File: src/rtl/axil_drop_ctrl_regs_if.sv
// AXI4-Lite bus bundle for the drop-filter register block.
interface axil_drop_ctrl_regs_if #(
    parameter int unsigned ADDR_WIDTH = 32
) ();
    logic                  awvalid;
    logic [ADDR_WIDTH-1:0] awaddr;
    logic                  awready;
    logic                  wvalid;
    logic [31:0]           wdata;
    logic                  wready;
    logic                  bvalid;
    logic [1:0]            bresp;
    logic                  bready;
    logic                  arvalid;
    logic [ADDR_WIDTH-1:0] araddr;
    logic                  arready;
    logic                  rvalid;
    logic [31:0]           rdata;
    logic [1:0]            rresp;
    logic                  rready;

    modport slave (
        input  awvalid, awaddr, wvalid, wdata, bready, arvalid, araddr, rready,
        output awready, wready, bvalid, bresp, arready, rvalid, rdata, rresp
    );

    modport master (
        output awvalid, awaddr, wvalid, wdata, bready, arvalid, araddr, rready,
        input  awready, wready, bvalid, bresp, arready, rvalid, rdata, rresp
    );
endinterface

File: src/rtl/axil_drop_ctrl_regs.sv
// AXI4-Lite register file for the plugin drop filter: drop enable, scratch,
// and saturating drop/pass packet counters.
module axil_drop_ctrl_regs #(
    parameter logic [31:0] BASE_ADDR  = 32'h0000_1000,
    parameter int unsigned ADDR_WIDTH = 32,
    parameter logic [15:0] BLOCK_ID   = 16'hD120
) (
    input  logic                        axil_aclk,
    input  logic                        axil_rst,
    axil_drop_ctrl_regs_if.slave        s_axil,
    input  logic                        pkt_drop,
    input  logic                        pkt_pass,
    output logic                        drop_en
);

    localparam int unsigned DATA_W = 32;
    localparam int unsigned OFF_W  = 10;

    localparam logic [ADDR_WIDTH-1:0] BASE_A = ADDR_WIDTH'(BASE_ADDR);
    localparam logic [1:0]            RESP_OKAY   = 2'b00;
    localparam logic [1:0]            RESP_SLVERR = 2'b10;
    localparam logic [DATA_W-1:0]     CNT_MAX     = '1;

    localparam logic [OFF_W-1:0] OFF_CTRL     = OFF_W'(0);
    localparam logic [OFF_W-1:0] OFF_STATUS   = OFF_W'(1);
    localparam logic [OFF_W-1:0] OFF_DROP_CNT = OFF_W'(2);
    localparam logic [OFF_W-1:0] OFF_PASS_CNT = OFF_W'(3);
    localparam logic [OFF_W-1:0] OFF_SCRATCH  = OFF_W'(4);

    function automatic logic hit_window(input logic [ADDR_WIDTH-1:0] addr);
        return addr[ADDR_WIDTH-1:12] == BASE_A[ADDR_WIDTH-1:12];
    endfunction

    function automatic logic [DATA_W-1:0] cnt_next(input logic [DATA_W-1:0] cnt,
                                                   input logic pulse,
                                                   input logic clr);
        if (clr) begin
            return '0;
        end
        if (pulse && (cnt != CNT_MAX)) begin
            return cnt + DATA_W'(1);
        end
        return cnt;
    endfunction

    // Write channel state
    logic                  awready_q, awready_d;
    logic                  wready_q,  wready_d;
    logic [ADDR_WIDTH-1:0] awaddr_q,  awaddr_d;
    logic [DATA_W-1:0]     wdata_q,   wdata_d;
    logic                  bvalid_q,  bvalid_d;
    logic [1:0]            bresp_q,   bresp_d;

    // Read channel state
    logic                  arready_q, arready_d;
    logic                  rvalid_q,  rvalid_d;
    logic [DATA_W-1:0]     rdata_q,   rdata_d;
    logic [1:0]            rresp_q,   rresp_d;

    // Register contents
    logic                  drop_en_q,  drop_en_d;
    logic [DATA_W-1:0]     scratch_q,  scratch_d;
    logic [DATA_W-1:0]     drop_cnt_q, drop_cnt_d;
    logic [DATA_W-1:0]     pass_cnt_q, pass_cnt_d;

    logic                  aw_hs_c;
    logic                  w_hs_c;
    logic                  b_hs_c;
    logic                  ar_hs_c;
    logic                  r_hs_c;
    logic                  wr_commit_c;
    logic                  wr_hit_c;
    logic [OFF_W-1:0]      wr_off_c;
    logic                  cnt_clr_c;
    logic [DATA_W-1:0]     rd_data_c;
    logic [1:0]            rd_resp_c;
    logic                  unused_addr_lsb;

    assign aw_hs_c     = s_axil.awvalid & awready_q;
    assign w_hs_c      = s_axil.wvalid  & wready_q;
    assign b_hs_c      = bvalid_q & s_axil.bready;
    assign ar_hs_c     = s_axil.arvalid & arready_q;
    assign r_hs_c      = rvalid_q & s_axil.rready;
    // A write commits one edge after both beats are held and no response is pending.
    assign wr_commit_c = ~awready_q & ~wready_q & ~bvalid_q;
    assign wr_hit_c    = hit_window(awaddr_q);
    assign wr_off_c    = awaddr_q[11:2];

    assign unused_addr_lsb = ^{awaddr_q[1:0], s_axil.araddr[1:0]};

    // Read decode from current register state (pre-edge snapshot)
    always_comb begin : rd_mux
        rd_data_c = '0;
        rd_resp_c = RESP_OKAY;
        if (!hit_window(s_axil.araddr)) begin
            rd_resp_c = RESP_SLVERR;
        end else begin
            case (s_axil.araddr[11:2])
                OFF_CTRL:     rd_data_c = {31'd0, drop_en_q};
                OFF_STATUS:   rd_data_c = {BLOCK_ID, 15'd0, drop_en_q};
                OFF_DROP_CNT: rd_data_c = drop_cnt_q;
                OFF_PASS_CNT: rd_data_c = pass_cnt_q;
                OFF_SCRATCH:  rd_data_c = scratch_q;
                default:      rd_data_c = '0;
            endcase
        end
    end

    // Write address/data capture, register update and response
    always_comb begin : wr_path
        awready_d = awready_q;
        wready_d  = wready_q;
        awaddr_d  = awaddr_q;
        wdata_d   = wdata_q;
        bvalid_d  = bvalid_q;
        bresp_d   = bresp_q;
        drop_en_d = drop_en_q;
        scratch_d = scratch_q;
        cnt_clr_c = 1'b0;

        if (aw_hs_c) begin
            awaddr_d  = s_axil.awaddr;
            awready_d = 1'b0;
        end
        if (w_hs_c) begin
            wdata_d  = s_axil.wdata;
            wready_d = 1'b0;
        end
        if (wr_commit_c) begin
            bvalid_d = 1'b1;
            bresp_d  = wr_hit_c ? RESP_OKAY : RESP_SLVERR;
            if (wr_hit_c) begin
                case (wr_off_c)
                    OFF_CTRL: begin
                        drop_en_d = wdata_q[0];
                        cnt_clr_c = wdata_q[1];
                    end
                    OFF_SCRATCH: scratch_d = wdata_q;
                    default: ;
                endcase
            end
        end
        if (b_hs_c) begin
            bvalid_d  = 1'b0;
            awready_d = 1'b1;
            wready_d  = 1'b1;
        end
    end

    // Read response capture; arready stays low while a response is pending
    always_comb begin : rd_path
        arready_d = arready_q;
        rvalid_d  = rvalid_q;
        rdata_d   = rdata_q;
        rresp_d   = rresp_q;
        if (ar_hs_c) begin
            arready_d = 1'b0;
            rvalid_d  = 1'b1;
            rdata_d   = rd_data_c;
            rresp_d   = rd_resp_c;
        end
        if (r_hs_c) begin
            arready_d = 1'b1;
            rvalid_d  = 1'b0;
        end
    end

    // Saturating counters; a clear on the same edge as a pulse wins
    always_comb begin : cnt_path
        drop_cnt_d = cnt_next(drop_cnt_q, pkt_drop, cnt_clr_c);
        pass_cnt_d = cnt_next(pass_cnt_q, pkt_pass, cnt_clr_c);
    end

    always_ff @(posedge axil_aclk or posedge axil_rst) begin : state_reg
        if (axil_rst) begin
            awready_q  <= 1'b1;
            wready_q   <= 1'b1;
            awaddr_q   <= '0;
            wdata_q    <= '0;
            bvalid_q   <= 1'b0;
            bresp_q    <= RESP_OKAY;
            arready_q  <= 1'b1;
            rvalid_q   <= 1'b0;
            rdata_q    <= '0;
            rresp_q    <= RESP_OKAY;
            drop_en_q  <= 1'b0;
            scratch_q  <= '0;
            drop_cnt_q <= '0;
            pass_cnt_q <= '0;
        end else begin
            awready_q  <= awready_d;
            wready_q   <= wready_d;
            awaddr_q   <= awaddr_d;
            wdata_q    <= wdata_d;
            bvalid_q   <= bvalid_d;
            bresp_q    <= bresp_d;
            arready_q  <= arready_d;
            rvalid_q   <= rvalid_d;
            rdata_q    <= rdata_d;
            rresp_q    <= rresp_d;
            drop_en_q  <= drop_en_d;
            scratch_q  <= scratch_d;
            drop_cnt_q <= drop_cnt_d;
            pass_cnt_q <= pass_cnt_d;
        end
    end

    assign s_axil.awready = awready_q;
    assign s_axil.wready  = wready_q;
    assign s_axil.bvalid  = bvalid_q;
    assign s_axil.bresp   = bresp_q;
    assign s_axil.arready = arready_q;
    assign s_axil.rvalid  = rvalid_q;
    assign s_axil.rdata   = rdata_q;
    assign s_axil.rresp   = rresp_q;
    assign drop_en        = drop_en_q;

endmodule
File: src/flat_wrapper.sv
// flat-port wrapper written by rule: the top's interface ports become plain ports
module axil_drop_ctrl_regs_flat 
#(
    parameter logic [31:0] BASE_ADDR  = 32'h0000_1000,
    parameter int unsigned ADDR_WIDTH = 32,
    parameter logic [15:0] BLOCK_ID   = 16'hD120
)
  (axil_aclk, axil_rst, pkt_drop, pkt_pass, drop_en, s_axil_awvalid, s_axil_awaddr, s_axil_wvalid, s_axil_wdata, s_axil_bready, s_axil_arvalid, s_axil_araddr, s_axil_rready, s_axil_awready, s_axil_wready, s_axil_bvalid, s_axil_bresp, s_axil_arready, s_axil_rvalid, s_axil_rdata, s_axil_rresp);
  axil_drop_ctrl_regs_if #(.ADDR_WIDTH(ADDR_WIDTH)) s_axil_i ();
  input  logic axil_aclk;
  input  logic axil_rst;
  input  logic pkt_drop;
  input  logic pkt_pass;
  output logic drop_en;
  input wire logic [$bits(s_axil_i.awvalid)-1:0] s_axil_awvalid;
  input wire logic [$bits(s_axil_i.awaddr)-1:0] s_axil_awaddr;
  input wire logic [$bits(s_axil_i.wvalid)-1:0] s_axil_wvalid;
  input wire logic [$bits(s_axil_i.wdata)-1:0] s_axil_wdata;
  input wire logic [$bits(s_axil_i.bready)-1:0] s_axil_bready;
  input wire logic [$bits(s_axil_i.arvalid)-1:0] s_axil_arvalid;
  input wire logic [$bits(s_axil_i.araddr)-1:0] s_axil_araddr;
  input wire logic [$bits(s_axil_i.rready)-1:0] s_axil_rready;
  output wire logic [$bits(s_axil_i.awready)-1:0] s_axil_awready;
  output wire logic [$bits(s_axil_i.wready)-1:0] s_axil_wready;
  output wire logic [$bits(s_axil_i.bvalid)-1:0] s_axil_bvalid;
  output wire logic [$bits(s_axil_i.bresp)-1:0] s_axil_bresp;
  output wire logic [$bits(s_axil_i.arready)-1:0] s_axil_arready;
  output wire logic [$bits(s_axil_i.rvalid)-1:0] s_axil_rvalid;
  output wire logic [$bits(s_axil_i.rdata)-1:0] s_axil_rdata;
  output wire logic [$bits(s_axil_i.rresp)-1:0] s_axil_rresp;
  assign s_axil_i.awvalid = s_axil_awvalid;
  assign s_axil_i.awaddr = s_axil_awaddr;
  assign s_axil_i.wvalid = s_axil_wvalid;
  assign s_axil_i.wdata = s_axil_wdata;
  assign s_axil_i.bready = s_axil_bready;
  assign s_axil_i.arvalid = s_axil_arvalid;
  assign s_axil_i.araddr = s_axil_araddr;
  assign s_axil_i.rready = s_axil_rready;
  assign s_axil_awready = s_axil_i.awready;
  assign s_axil_wready = s_axil_i.wready;
  assign s_axil_bvalid = s_axil_i.bvalid;
  assign s_axil_bresp = s_axil_i.bresp;
  assign s_axil_arready = s_axil_i.arready;
  assign s_axil_rvalid = s_axil_i.rvalid;
  assign s_axil_rdata = s_axil_i.rdata;
  assign s_axil_rresp = s_axil_i.rresp;
  axil_drop_ctrl_regs #(.BASE_ADDR(BASE_ADDR), .ADDR_WIDTH(ADDR_WIDTH), .BLOCK_ID(BLOCK_ID)) u_core (.axil_aclk(axil_aclk), .axil_rst(axil_rst), .s_axil(s_axil_i), .pkt_drop(pkt_drop), .pkt_pass(pkt_pass), .drop_en(drop_en));
endmodule
File: config.mk
export PLATFORM = ihp-sg13g2
export DESIGN_NAME = axil_drop_ctrl_regs_flat
export DESIGN_NICKNAME = d
export VERILOG_FILES = /design/src/rtl/axil_drop_ctrl_regs_if.sv /design/src/rtl/axil_drop_ctrl_regs.sv /design/src/flat_wrapper.sv
export SDC_FILE = /design/constraint.sdc
export NUM_CORES = 1
export LEC_CHECK = 0
export BUFFER_PORTS_ARGS = -buffer_cell sg13g2_buf_2
export CAP_MARGIN = 20
export CORE_MARGIN = 24
export CORE_UTILIZATION = 41
export DETAILED_ROUTE_END_ITERATION = 16
export SETUP_SLACK_MARGIN = 0.1
export SLEW_MARGIN = 5
export SYNTH_ARGS = -nofsm -noshare
export SYNTH_HDL_FRONTEND = slang
export SYNTH_SLANG_ARGS = --single-unit
File: constraint.sdc
create_clock -name axil_aclk -period 7.8 [get_ports axil_aclk]
set_input_delay 2.34 -clock axil_aclk [delete_from_list [all_inputs] [get_ports axil_aclk]]
set_output_delay 2.34 -clock axil_aclk [all_outputs]
set_load 0.01 [all_outputs]
==> metrics.md, run 1 <==
| Metric | Value |
|---|---|
| Status | complete, but fails checks |
| Failing checks | max-fanout violations |
| Commonest non-fill, non-tap cell in the layout | dfrbpq_1 |
| Flop pwr share | 0.595 |
| GRT Total Usage | 0.06798 |
| Post-CTS setup buffer count | 0 |
| Mux share of post-synthesis cell area | 0.1152 |
| # nets final | roughly 1200 |
| # setup viols final | 0 |
| CP Class | in2reg |
| Relative slew slack | 0.7587 |
| Psw | around 480 µW |
| Routed WL | 33.56 mm |
| Final ANT Viol Nets | 0 |
| Max-Cap Viols | 0 |
| Top_reg_cell synth | dfrbpq_1 |
| WP buf/inv | 4 |
| H-Tree Depth | 5 |
| Initial antenna violation count | 0 |
| Worst Path Required | between 8 and 9 ns |
| Vias/cell | around 6.5 |
| Die Ht | around 260 µm |
| Fin. Hold Viols | 0 |
| Drt pass-1 iters | 4 |
| Max-fanout violation count | 1 |
| Most frequent cells in the layout | dfrbpq_1 (198), buf_2 (140), mux2_1 (112), buf_1 (86), o21ai_1 (71) |
| Lkg Pwr | between 1.5 and 2 µW |
| CP top delay family | buffers and inverters |
| Post-Synthesis Cells | approximately 900 |
| Cts bufs inserted | between 40 and 50 |
| Worst skew pair latency | approximately 0.38 ns |
| Post-Place Worst Slack | 3.872 ns |
| Layout area overhead | 14.18% |
| Main combinational cell family by area after synthesis | simple AND/OR/NAND/NOR gates |
| Slowest stage delay, CP | between 0.2 and 0.25 ns |
| Power per Cell Area | approximately 140 nW/µm² |
| Initial DRC count | 292 |
| Detail Placement HPWL | 26.67 mm |
| Max rail drop VDD | ~4.9 mV |
| XOR/XNOR Fraction of Synth Area | 0.01646 |
| Initial Utilization | 0.4167 |
| Max Slew Vio Count | 0 |
| Ranking of synthesized cells by area | dfrbpq_1 (55%), mux2_1 (12%), o21ai_1 (3.7%) |
| Comb pwr share | 0.088 |
| WL per Instance | about 31 µm |
| DRC errors left | 0 |
| Post-CTS sizing | 0 |
| Clock power frac | 0.317 |
| GPL Wtd Cong | 0.5503 |
| Fmax | 280.9 MHz |
| Antenna diodes | 0 |
| Worst Skew | between 0.01 and 0.015 ns |
| Vias in the first global route | ~7600 |
| CP arrival | 3.80 ns |
| Tot Pwr | between 2000 and 3000 µW |
| Clock transition at path regs | 0.03 ns |
| First-pass GRT wire length | between 50 and 60 mm |
| Grt total ovfl | 0 |
| Fill count | about 2400 |
| Tmin final | 3.560 ns |
| Yosys Warn Count | 1 |
| Row count | between 50 and 60 |
| Die width | 255.4 µm |
| Max Root-Sink Buffers | 3 |
| Compound-Gate Fraction of Synth Area | 0.08080 |
| Final WS setup | approximately 4.2 ns |
| IO Port Bufs | 140 |
| Yosys reg bits | approximately 200 |
| Nature of the critical path startpoint | input pin |
| DR vias | about 7000 |
| Final worst-path cycle share | 0.4564 |
| Mapped Area | roughly 18000 µm² |
| Seq/Total Area, Yosys | 0.5500 |
| Sw Ratio | 0.1678 |
| Critical-path top delay cell | or4_1 |
| Clock Sinks | between 150 and 200 |
| Hold Crit Class | reg2reg |
| Worst slew pin tran | 0.6050 ns |
| Critical path, cell by cell | buf_2 -> or4_1 -> nor3_1 -> and3_1 -> buf_1 -> buf_1 -> buf_1 -> a22oi_1 -> o21ai_1 |
| Internal | roughly 2400 µW |
| Synth area leader | dfrbpq_1 |
| Cell mode on critical path | buf_1 |
| Critical path endpoint category | flip-flop |
| Post-synth top area share | 0.5500 |
| IO Pins | approximately 150 |
| Core area | 42330 µm² |
| Share of layout cells above drive strength 1 | 0.1816 |
| Area share of and/or/nand/nor cells after synthesis | 0.1752 |
| Largest net degree at the start of global routing | 17 |
| CTS tree | built |
| Crit-path max FO | 8 |
| Hold_buf cts | 0 |
| RSZ-0062 raised after global routing | no |
| Library cells used by synthesis | 33 |
| N_taps | 0 |
| Die Area | around 65000 µm² |
| Synthesized area per cell | 19.55 µm² |
| Total Neg Setup Slack | 0 ns |
| Clock root buffer | buf_8 |
## synth_stat cells (all sizes together), types with 14 or more instances
cell and count:
o21ai 71, nand2 61, dfrbpq 198, inv 28, a21oi 36, and3 14
and2 18, and4 24, a22oi 34, mux2 112, xnor2 19, nand3 25
or3 17, buf 88, nor2 45, nor3 18, nor4 26, nand4 24
## worst min-delay path: cells and delay by family, from the launching register on
family / cells / cell delay (ns)
compound gates: 1 / 0.04
simple gates: 1 / 0.04
flops: 1 / 0.17
## power groups by stage
stage               Combinational (µW)  Sequential, µW  Clock [µW]
finish                             254            1720         916
CTS                                256            1720         923
detailed placement                 254            1730           0
global placement                   252            1730           0
floorplan                          197            1710           0
global route                       279            1730         967
## final timing paths
check,from,to,slack [ns],cells after the start
max,s_axil_araddr[7],u_core.s_axil.rdata[11],4.24,9
min,u_core.s_axil.rdata[13],u_core.s_axil.rdata[13],0.28,2
max reg2reg,u_core.s_axil.bvalid,u_core.scratch_q[14],5.82,8
min reg2reg,u_core.s_axil.rdata[13],u_core.s_axil.rdata[13],0.28,2
max in group asynchronous,axil_rst,u_core.pass_cnt_q[15],4.30,7
min in group asynchronous,axil_rst,u_core.wdata_q[5],2.43,3
## area by class of cell
cell class / count / area [µm²] / share of cell area
multi-input cells: 587 / 6838 / 0.3396
clock buffers: 49 / 1504 / 0.07470
clock inverters: 6 / 32.66 / 0.001622
flip-flops and latches: 198 / 9700 / 0.4817
repair buffers: 226 / 1894 / 0.09407
tie cells: 2 / 14.52 / 0.0007209
inverters: 28 / 152.4 / 0.007569
## cells by family after synthesis
family	Yosys count
simple gates	308
mux	112
xor+xnor	20
flops	198
buf+inv	116
other cells	1
compound gates	147
## through the flow
| step | util | std cells | hold slack [ns] | instance area [µm²] |
|---|---|---|---|---|
| after floorplan | - | 903 | 0.2865 | 17640 |
| after global placement | 0.4394 | 1041 | 0.2708 | 18600 |
| after detailed placement | 0.4394 | 1041 | 0.2748 | 18600 |
| after CTS | 0.4757 | 1096 | 0.2822 | 20140 |
| after global routing | 0.4757 | 1096 | 0.2965 | 20140 |
| final | 0.4757 | 1096 | 0.2786 | 20140 |
## flip-flops by register name (all words and copies together) (netlist names), 30 cells and up
register             flops
u_core.drop_cnt_q       32
u_core.pass_cnt_q       32
u_core.s_axil.rdata     32
u_core.scratch_q        32
u_core.wdata_q          32
u_core.awaddr_q         30
## metal layers
layer / wire (µm) / vias to the layer above / track usage / share of wire
Metal5: 40 / - / 0 / 0.0012
Metal4: 710 / 2 / 0 / 0.021
Metal3: 15460 / 93 / 0.1138 / 0.46
Metal2: 17350 / 3246 / 0.1629 / 0.52
Metal1: - / 3743 / - / -
No activity file was read; power rests on OpenSTA's default activity.
==> run 2, diff against run 1 <==
Clock period 7.8 ns to 3.3 ns, I/O delays scaled along.
==> run 2 against run 1 <==
The run still ends with max-fanout violations unresolved; sequential power grew 140%; global-route usage increased by 0.054 points; final area up 0.14%; critical path type unchanged; largest cell class unchanged; largest power group unchanged.
==> metrics.md, run 2 (synthesis gave the netlist of run 1 again) <==
| Metric | Value |
|---|---|
| Antenna diodes | 0 (unchanged) |
| IO Pins | 147 (unchanged) |
| Max Root-Sink Buffers | 3 (unchanged) |
| Die Ht | 255.4 µm (unchanged) |
| Row count | 54 (unchanged) |
| Worst Path Required | 3.53 ns (-4.51 ns) |
| Die width | 255.4 µm (unchanged) |
| Fin. Hold Viols | 0 (unchanged) |
| Fill count | 2398 (-0.37%) |
| # setup viols final | 0 (unchanged) |
| Commonest non-fill, non-tap cell in the layout | dfrbpq_1 |
| Relative slew slack | 0.7936 (+0.03490) |
| Max Slew Vio Count | 0 (unchanged) |
| GRT Total Usage | 0.06853 (+0.0005440) |
| Tmin final | between 2 and 2.5 ns |
| Critical path endpoint category | flip-flop |
| IO Port Bufs | 140 (unchanged) |
| Initial Utilization | 0.4167 (unchanged) |
| Total Neg Setup Slack | 0 ns (unchanged) |
| Worst slew pin tran | 0.5175 ns (-0.08750 ns) |
| Lkg Pwr | 1.511 µW (+0.17%) |
| Vias in the first global route | 7564 (+0.13%) |
| Final ANT Viol Nets | 0 (unchanged) |
| GPL Wtd Cong | 0.5490 (-0.24%) |
| Worst skew pair latency | 0.37 ns (about the same) |
| Hold Crit Class | reg2reg |
| Clock transition at path regs | 0.03 ns (about the same) |
| Final WS setup | 1.108 ns (-3.132 ns) |
| # nets final | 1200 (+0.25%) |
| Crit-path max FO | 8 (unchanged) |
| CTS tree | built |
| Most frequent cells in the layout | dfrbpq_1 (198), buf_2 (143), mux2_1 (112), buf_1 (86), o21ai_1 (71) |
| Final Core Density | 0.4764 (+0.0006860) |
| Nature of the critical path startpoint | input pin |
| CP Class | in2reg |
| DR vias | 7253 (+2.4%) |
| Worst Skew | 0.005962 ns (-0.004541 ns) |
| Power per Cell Area | 338.4 nW/µm² (+140%) |
| Initial DRC count | 348 (+19%) |
| Share of layout cells above drive strength 1 | 0.1847 (+0.003144) |
| Detail Placement HPWL | 26.89 mm (+0.80%) |
| Largest net degree at the start of global routing | 17 (unchanged) |
| WL per Instance | 31.08 µm (+1.5%) |
| H-Tree Depth | 5 (unchanged) |
| Grt total ovfl | 0 (unchanged) |
| Max rail drop VDD | 4.531 mV (-8.2%) |
| Layout area overhead | 14.34% |
| Clock Sinks | 198 (unchanged) |
| Failing checks | max-fanout violations |
| Drt pass-1 iters | 4 (unchanged) |
| WHS | 0.2828 ns (+0.004145 ns) |
| Core area | 42330 µm² (unchanged) |
| RSZ-0062 raised after global routing | no |
| CP arrival | 2.43 ns (-1.37 ns) |
| Initial antenna violation count | 0 (unchanged) |
| N_taps | 0 (unchanged) |
| Die Area | 65230 µm² (unchanged) |
| Post-Place Worst Slack | 0.7482 ns (-3.124 ns) |
| Final worst-path cycle share | 0.6642 |
| Routed WL | 34.16 mm (+1.8%) |
| Clock root buffer | buf_8 |
| Max-Cap Viols | 0 (unchanged) |
| Hold_buf cts | 0 (unchanged) |
| Post-CTS setup buffer count | 0 (unchanged) |
| Tot Pwr | 6825 µW (+140%) |
| Vias/cell | 6.600 (+2.1%) |
| DRC errors left | 0 (unchanged) |
| Status | complete, but fails checks |
| Post-CTS sizing | 0 (unchanged) |
| Max-fanout violation count | 1 (unchanged) |
| First-pass GRT wire length | 52.06 mm (+0.54%) |
| Fmax | 456.2 MHz |
| Cts bufs inserted | 49 (unchanged) |
[run 2: worst max-delay path: stages]
cell and delay, ns:
buf_2 0.06, or4_1 0.23, nor4_2 0.30, and2_1 0.25, buf_1 0.19, buf_1 0.20
a22oi_1 0.10, o21ai_1 0.10
[run 2: where the power goes]
part	total [µW]	internal, µW	switching [µW]
Combinational	608	363	244
Sequential	4050	3870	182
Clock	2170	1440	721
Total	6820	5680	1150
[run 2: final cells by class]
type                            count  area (µm²)  area share
Timing Repair Buffer              229        1921     0.09529
Sequential cell                   198        9700      0.4810
Clock buffer                       49        1504     0.07459
Multi-Input combinational cell    587        6838      0.3391
Inverter                           28       154.2    0.007648
Clock inverter                      6       32.66    0.001620
Tie cell                            2       14.52   0.0007198
[run 2: layer usage]
| layer | up-vias | GRT usage | wire, µm |
|---|---|---|---|
| Metal5 | - | 0 | 0 |
| Metal4 | 0 | 0.0005328 | 853 |
| Metal3 | 119 | 0.1131 | 15670 |
| Metal2 | 3382 | 0.1658 | 17630 |
| Metal1 | 3752 | - | - |
[run 2: final timing paths]
kind                                          from                      end  slack [ns]  cells past startpoint
min reg2reg                u_core.s_axil.rdata[19]  u_core.s_axil.rdata[19]        0.28                      2
min                        u_core.s_axil.rdata[19]  u_core.s_axil.rdata[19]        0.28                      2
max reg2reg                   u_core.s_axil.bvalid     u_core.scratch_q[13]        1.27                      8
min in group asynchronous                 axil_rst    u_core.s_axil.awready        0.87                      2
max in group asynchronous                 axil_rst    u_core.drop_cnt_q[12]        1.66                      5
max                               s_axil_araddr[7]  u_core.s_axil.rdata[11]        1.11                      8
[run 2: through the flow]
stage	instance area, µm²	cells
4_1_cts	20170	1099
6_report	20170	1099
3_5_place_dp	18630	1044
2_1_floorplan	17650	903
5_1_grt	20170	1099
3_3_place_gp	18630	1044
==> run 3, diff against run 2 <==
Clock period 3.3 ns to 1.85 ns, I/O delays scaled along.
==> run 3 against run 2 <==
The flow still finishes with violations (max-fanout violations); critical path type is now reg2reg; setup slack worse by 0.85 ns; critical path depth is 1 lower; critical endpoint is now u_core.scratch_q[12]; sequential share of layout area is 0.80 points lower; first-iteration DRC count is 19% lower; highest routed layer unchanged; count of clock-buffer cells in the layout stayed put; final area is 1.7% higher.
==> metrics.md, run 3 (synthesis gave the netlist of run 1 again) <==
| Metric | Value |
|---|---|
| Status | complete, but fails checks |
| Failing checks | max-fanout violations |
| Detail Placement HPWL | 27.41 mm (+1.9%) |
| Final WS setup | 0.2616 ns (-0.8465 ns) |
| Hold Crit Class | reg2reg |
| Critical-path top delay cell | and3_1 |
| Largest net degree at the start of global routing | 17 (unchanged) |
| Final Core Density | 0.4845 (+0.008059) |
| RSZ-0062 raised after global routing | no |
| Grt total ovfl | 0 (unchanged) |
| CP Class | reg2reg |
| Nature of the critical path startpoint | flip-flop |
| Critical path endpoint category | flip-flop |
| Worst reg2reg startpoint | u_core.awaddr_q[29] |
| Vias/cell | 6.414 (-2.8%) |
| Critical path, cell by cell | or4_1 -> nor4_1 -> and2_1 -> and3_1 -> buf_8 -> buf_4 -> mux2_1 |
| N_taps | 0 (unchanged) |
| Max-Cap Viols | 0 (unchanged) |
| Worst Path Required | 2.10 ns (-1.43 ns) |
| Max Slew Vio Count | 0 (unchanged) |
| CP arrival | 1.84 ns (-0.59 ns) |
| DR vias | 7261 (+0.11%) |
| H-Tree Depth | 5 (unchanged) |
| Cts bufs inserted | 49 (unchanged) |
| IO Port Bufs | 140 (unchanged) |
| WP buf/inv | 2 (-1) |
| Core area | 42330 µm² (unchanged) |
| Post-CTS setup buffer count | 0 (unchanged) |
| Layout area overhead | 16.28% |
| CTS tree | built |
| Post-Place Worst Slack | 0.06141 ns (-0.6868 ns) |
| Row count | 54 (unchanged) |
| Lkg Pwr | 1.496 µW (-0.98%) |
| Worst Setup SP | u_core.awaddr_q[29] |
| Placed Cells | 1077 (+3.2%) |
| Total Neg Setup Slack | 0 ns (unchanged) |
| IO Pins | 147 (unchanged) |
| Post-CTS sizing | 0 (unchanged) |
| Flop-to-flop setup slack | 0.26 ns (-1.01 ns) |
| Setup crit end | u_core.scratch_q[12] |
| Final ANT Viol Nets | 0 (unchanged) |
| Initial Utilization | 0.4167 (unchanged) |
| Final worst-path cycle share | 0.8586 |
| Initial antenna violation count | 0 (unchanged) |
| Crit-path max FO | 8 (unchanged) |
| Worst skew pair latency | 0.37 ns (about the same) |
| WHS | 0.2815 ns (-0.001284 ns) |
| Worst Skew | 0.003963 ns (-0.001999 ns) |
| Most frequent cells in the layout | dfrbpq_1 (198), buf_2 (154), mux2_1 (112), buf_1 (101), o21ai_1 (71) |
| Power per Cell Area | 594.9 nW/µm² (+76%) |
| Max Root-Sink Buffers | 3 (unchanged) |
| Relative slew slack | 0.8678 (+0.07420) |
| Clock transition at path regs | 0.03 ns (about the same) |
| WL per Instance | 30.72 µm (-1.2%) |
| # setup viols final | 0 (unchanged) |
| Share of layout cells above drive strength 1 | 0.1952 (+0.01052) |
| # nets final | 1233 (+2.8%) |
| Slowest stage delay, CP | 0.23 ns (-0.07 ns) |
| Die width | 255.4 µm (unchanged) |
| Tmin final | approximately 1.6 ns |
| Clock Sinks | 198 (unchanged) |
| Max rail drop VDD | 11.15 mV (+150%) |
| Die Ht | 255.4 µm (unchanged) |
| First-pass GRT wire length | 52.80 mm (+1.4%) |
| Max-fanout violation count | 1 (unchanged) |
| GRT Total Usage | 0.07007 (+0.001544) |
| DRC errors left | 0 (unchanged) |
| Fmax | about 630 MHz |
| Die Area | 65230 µm² (unchanged) |
| Worst slew pin tran | 0.3314 ns (-0.1861 ns) |
| Final std cells w/o fill | 1132 (+3.0%) |
| Hold_buf cts | 0 (unchanged) |
| Critical Path Stages | 7 (-1) |
| Fin. Hold Viols | 0 (unchanged) |
| Initial DRC count | 282 (-19%) |
| Worst reg2reg path depth | 7 (-1) |
| CP top delay family | simple AND/OR/NAND/NOR gates |
| Clock root buffer | buf_8 |
| R2R Path End | u_core.scratch_q[12] |
| GPL Wtd Cong | 0.5459 (-0.56%) |
| Routed WL | 34.77 mm (+1.8%) |
| Antenna diodes | 0 (unchanged) |
| Vias in the first global route | 7637 (+0.97%) |
| Drt pass-1 iters | 4 (unchanged) |
| Commonest non-fill, non-tap cell in the layout | dfrbpq_1 |
[run 3: layout make-up]
| type | count | area, µm² |
|---|---|---|
| sequential | 198 | 9700 |
| timing repair buffer | 262 | 2259 |
| clock buffer | 49 | 1504 |
| fill | 2374 | 21820 |
| tie | 2 | 14.52 |
| clock inverter | 6 | 32.66 |
| inverter | 28 | 157.9 |
| multi-input combinational | 587 | 6838 |
[run 3: layer usage]
layer   vias up  global-route usage  wire [µm]
Metal1     3827                   -          -
Metal2     3335              0.1710      18590
Metal3       99              0.1142      15620
Metal4        0           0.0007992        565
Metal5        -                   0          0
[run 3: how the worst min path moves through the flow]
stage                       startpoint                       to  slack [ns]  cells past startpoint
6_report       u_core.s_axil.rdata[15]  u_core.s_axil.rdata[15]        0.28                      2
3_3_place_gp    u_core.s_axil.rdata[5]   u_core.s_axil.rdata[5]        0.27                      2
5_1_grt        u_core.s_axil.rdata[19]  u_core.s_axil.rdata[19]        0.30                      2
3_5_place_dp   u_core.s_axil.rdata[19]  u_core.s_axil.rdata[19]        0.28                      2
4_1_cts        u_core.s_axil.rdata[19]  u_core.s_axil.rdata[19]        0.29                      2
2_1_floorplan     u_core.drop_cnt_q[8]     u_core.drop_cnt_q[8]        0.29                      2
[run 3: worst register-to-register path, stage delays in order (launching register included)]
cell	delay, ns
dfrbpq_1	0.18
or4_1	0.21
nor4_1	0.21
and2_1	0.21
and3_1	0.23
buf_8	0.13
buf_4	0.13
mux2_1	0.18
[run 3: through the flow]
stage	cell area (µm²)	total power, µW
2_1_floorplan	17650	7992
3_3_place_gp	18960	8379
3_5_place_dp	18970	8409
4_1_cts	20510	12260
5_1_grt	20510	12610
6_report	20510	12200
[run 3: power breakdown]
part	internal, µW	switching, µW
clock	2580	1280
combinational	665	440
sequential	6900	339
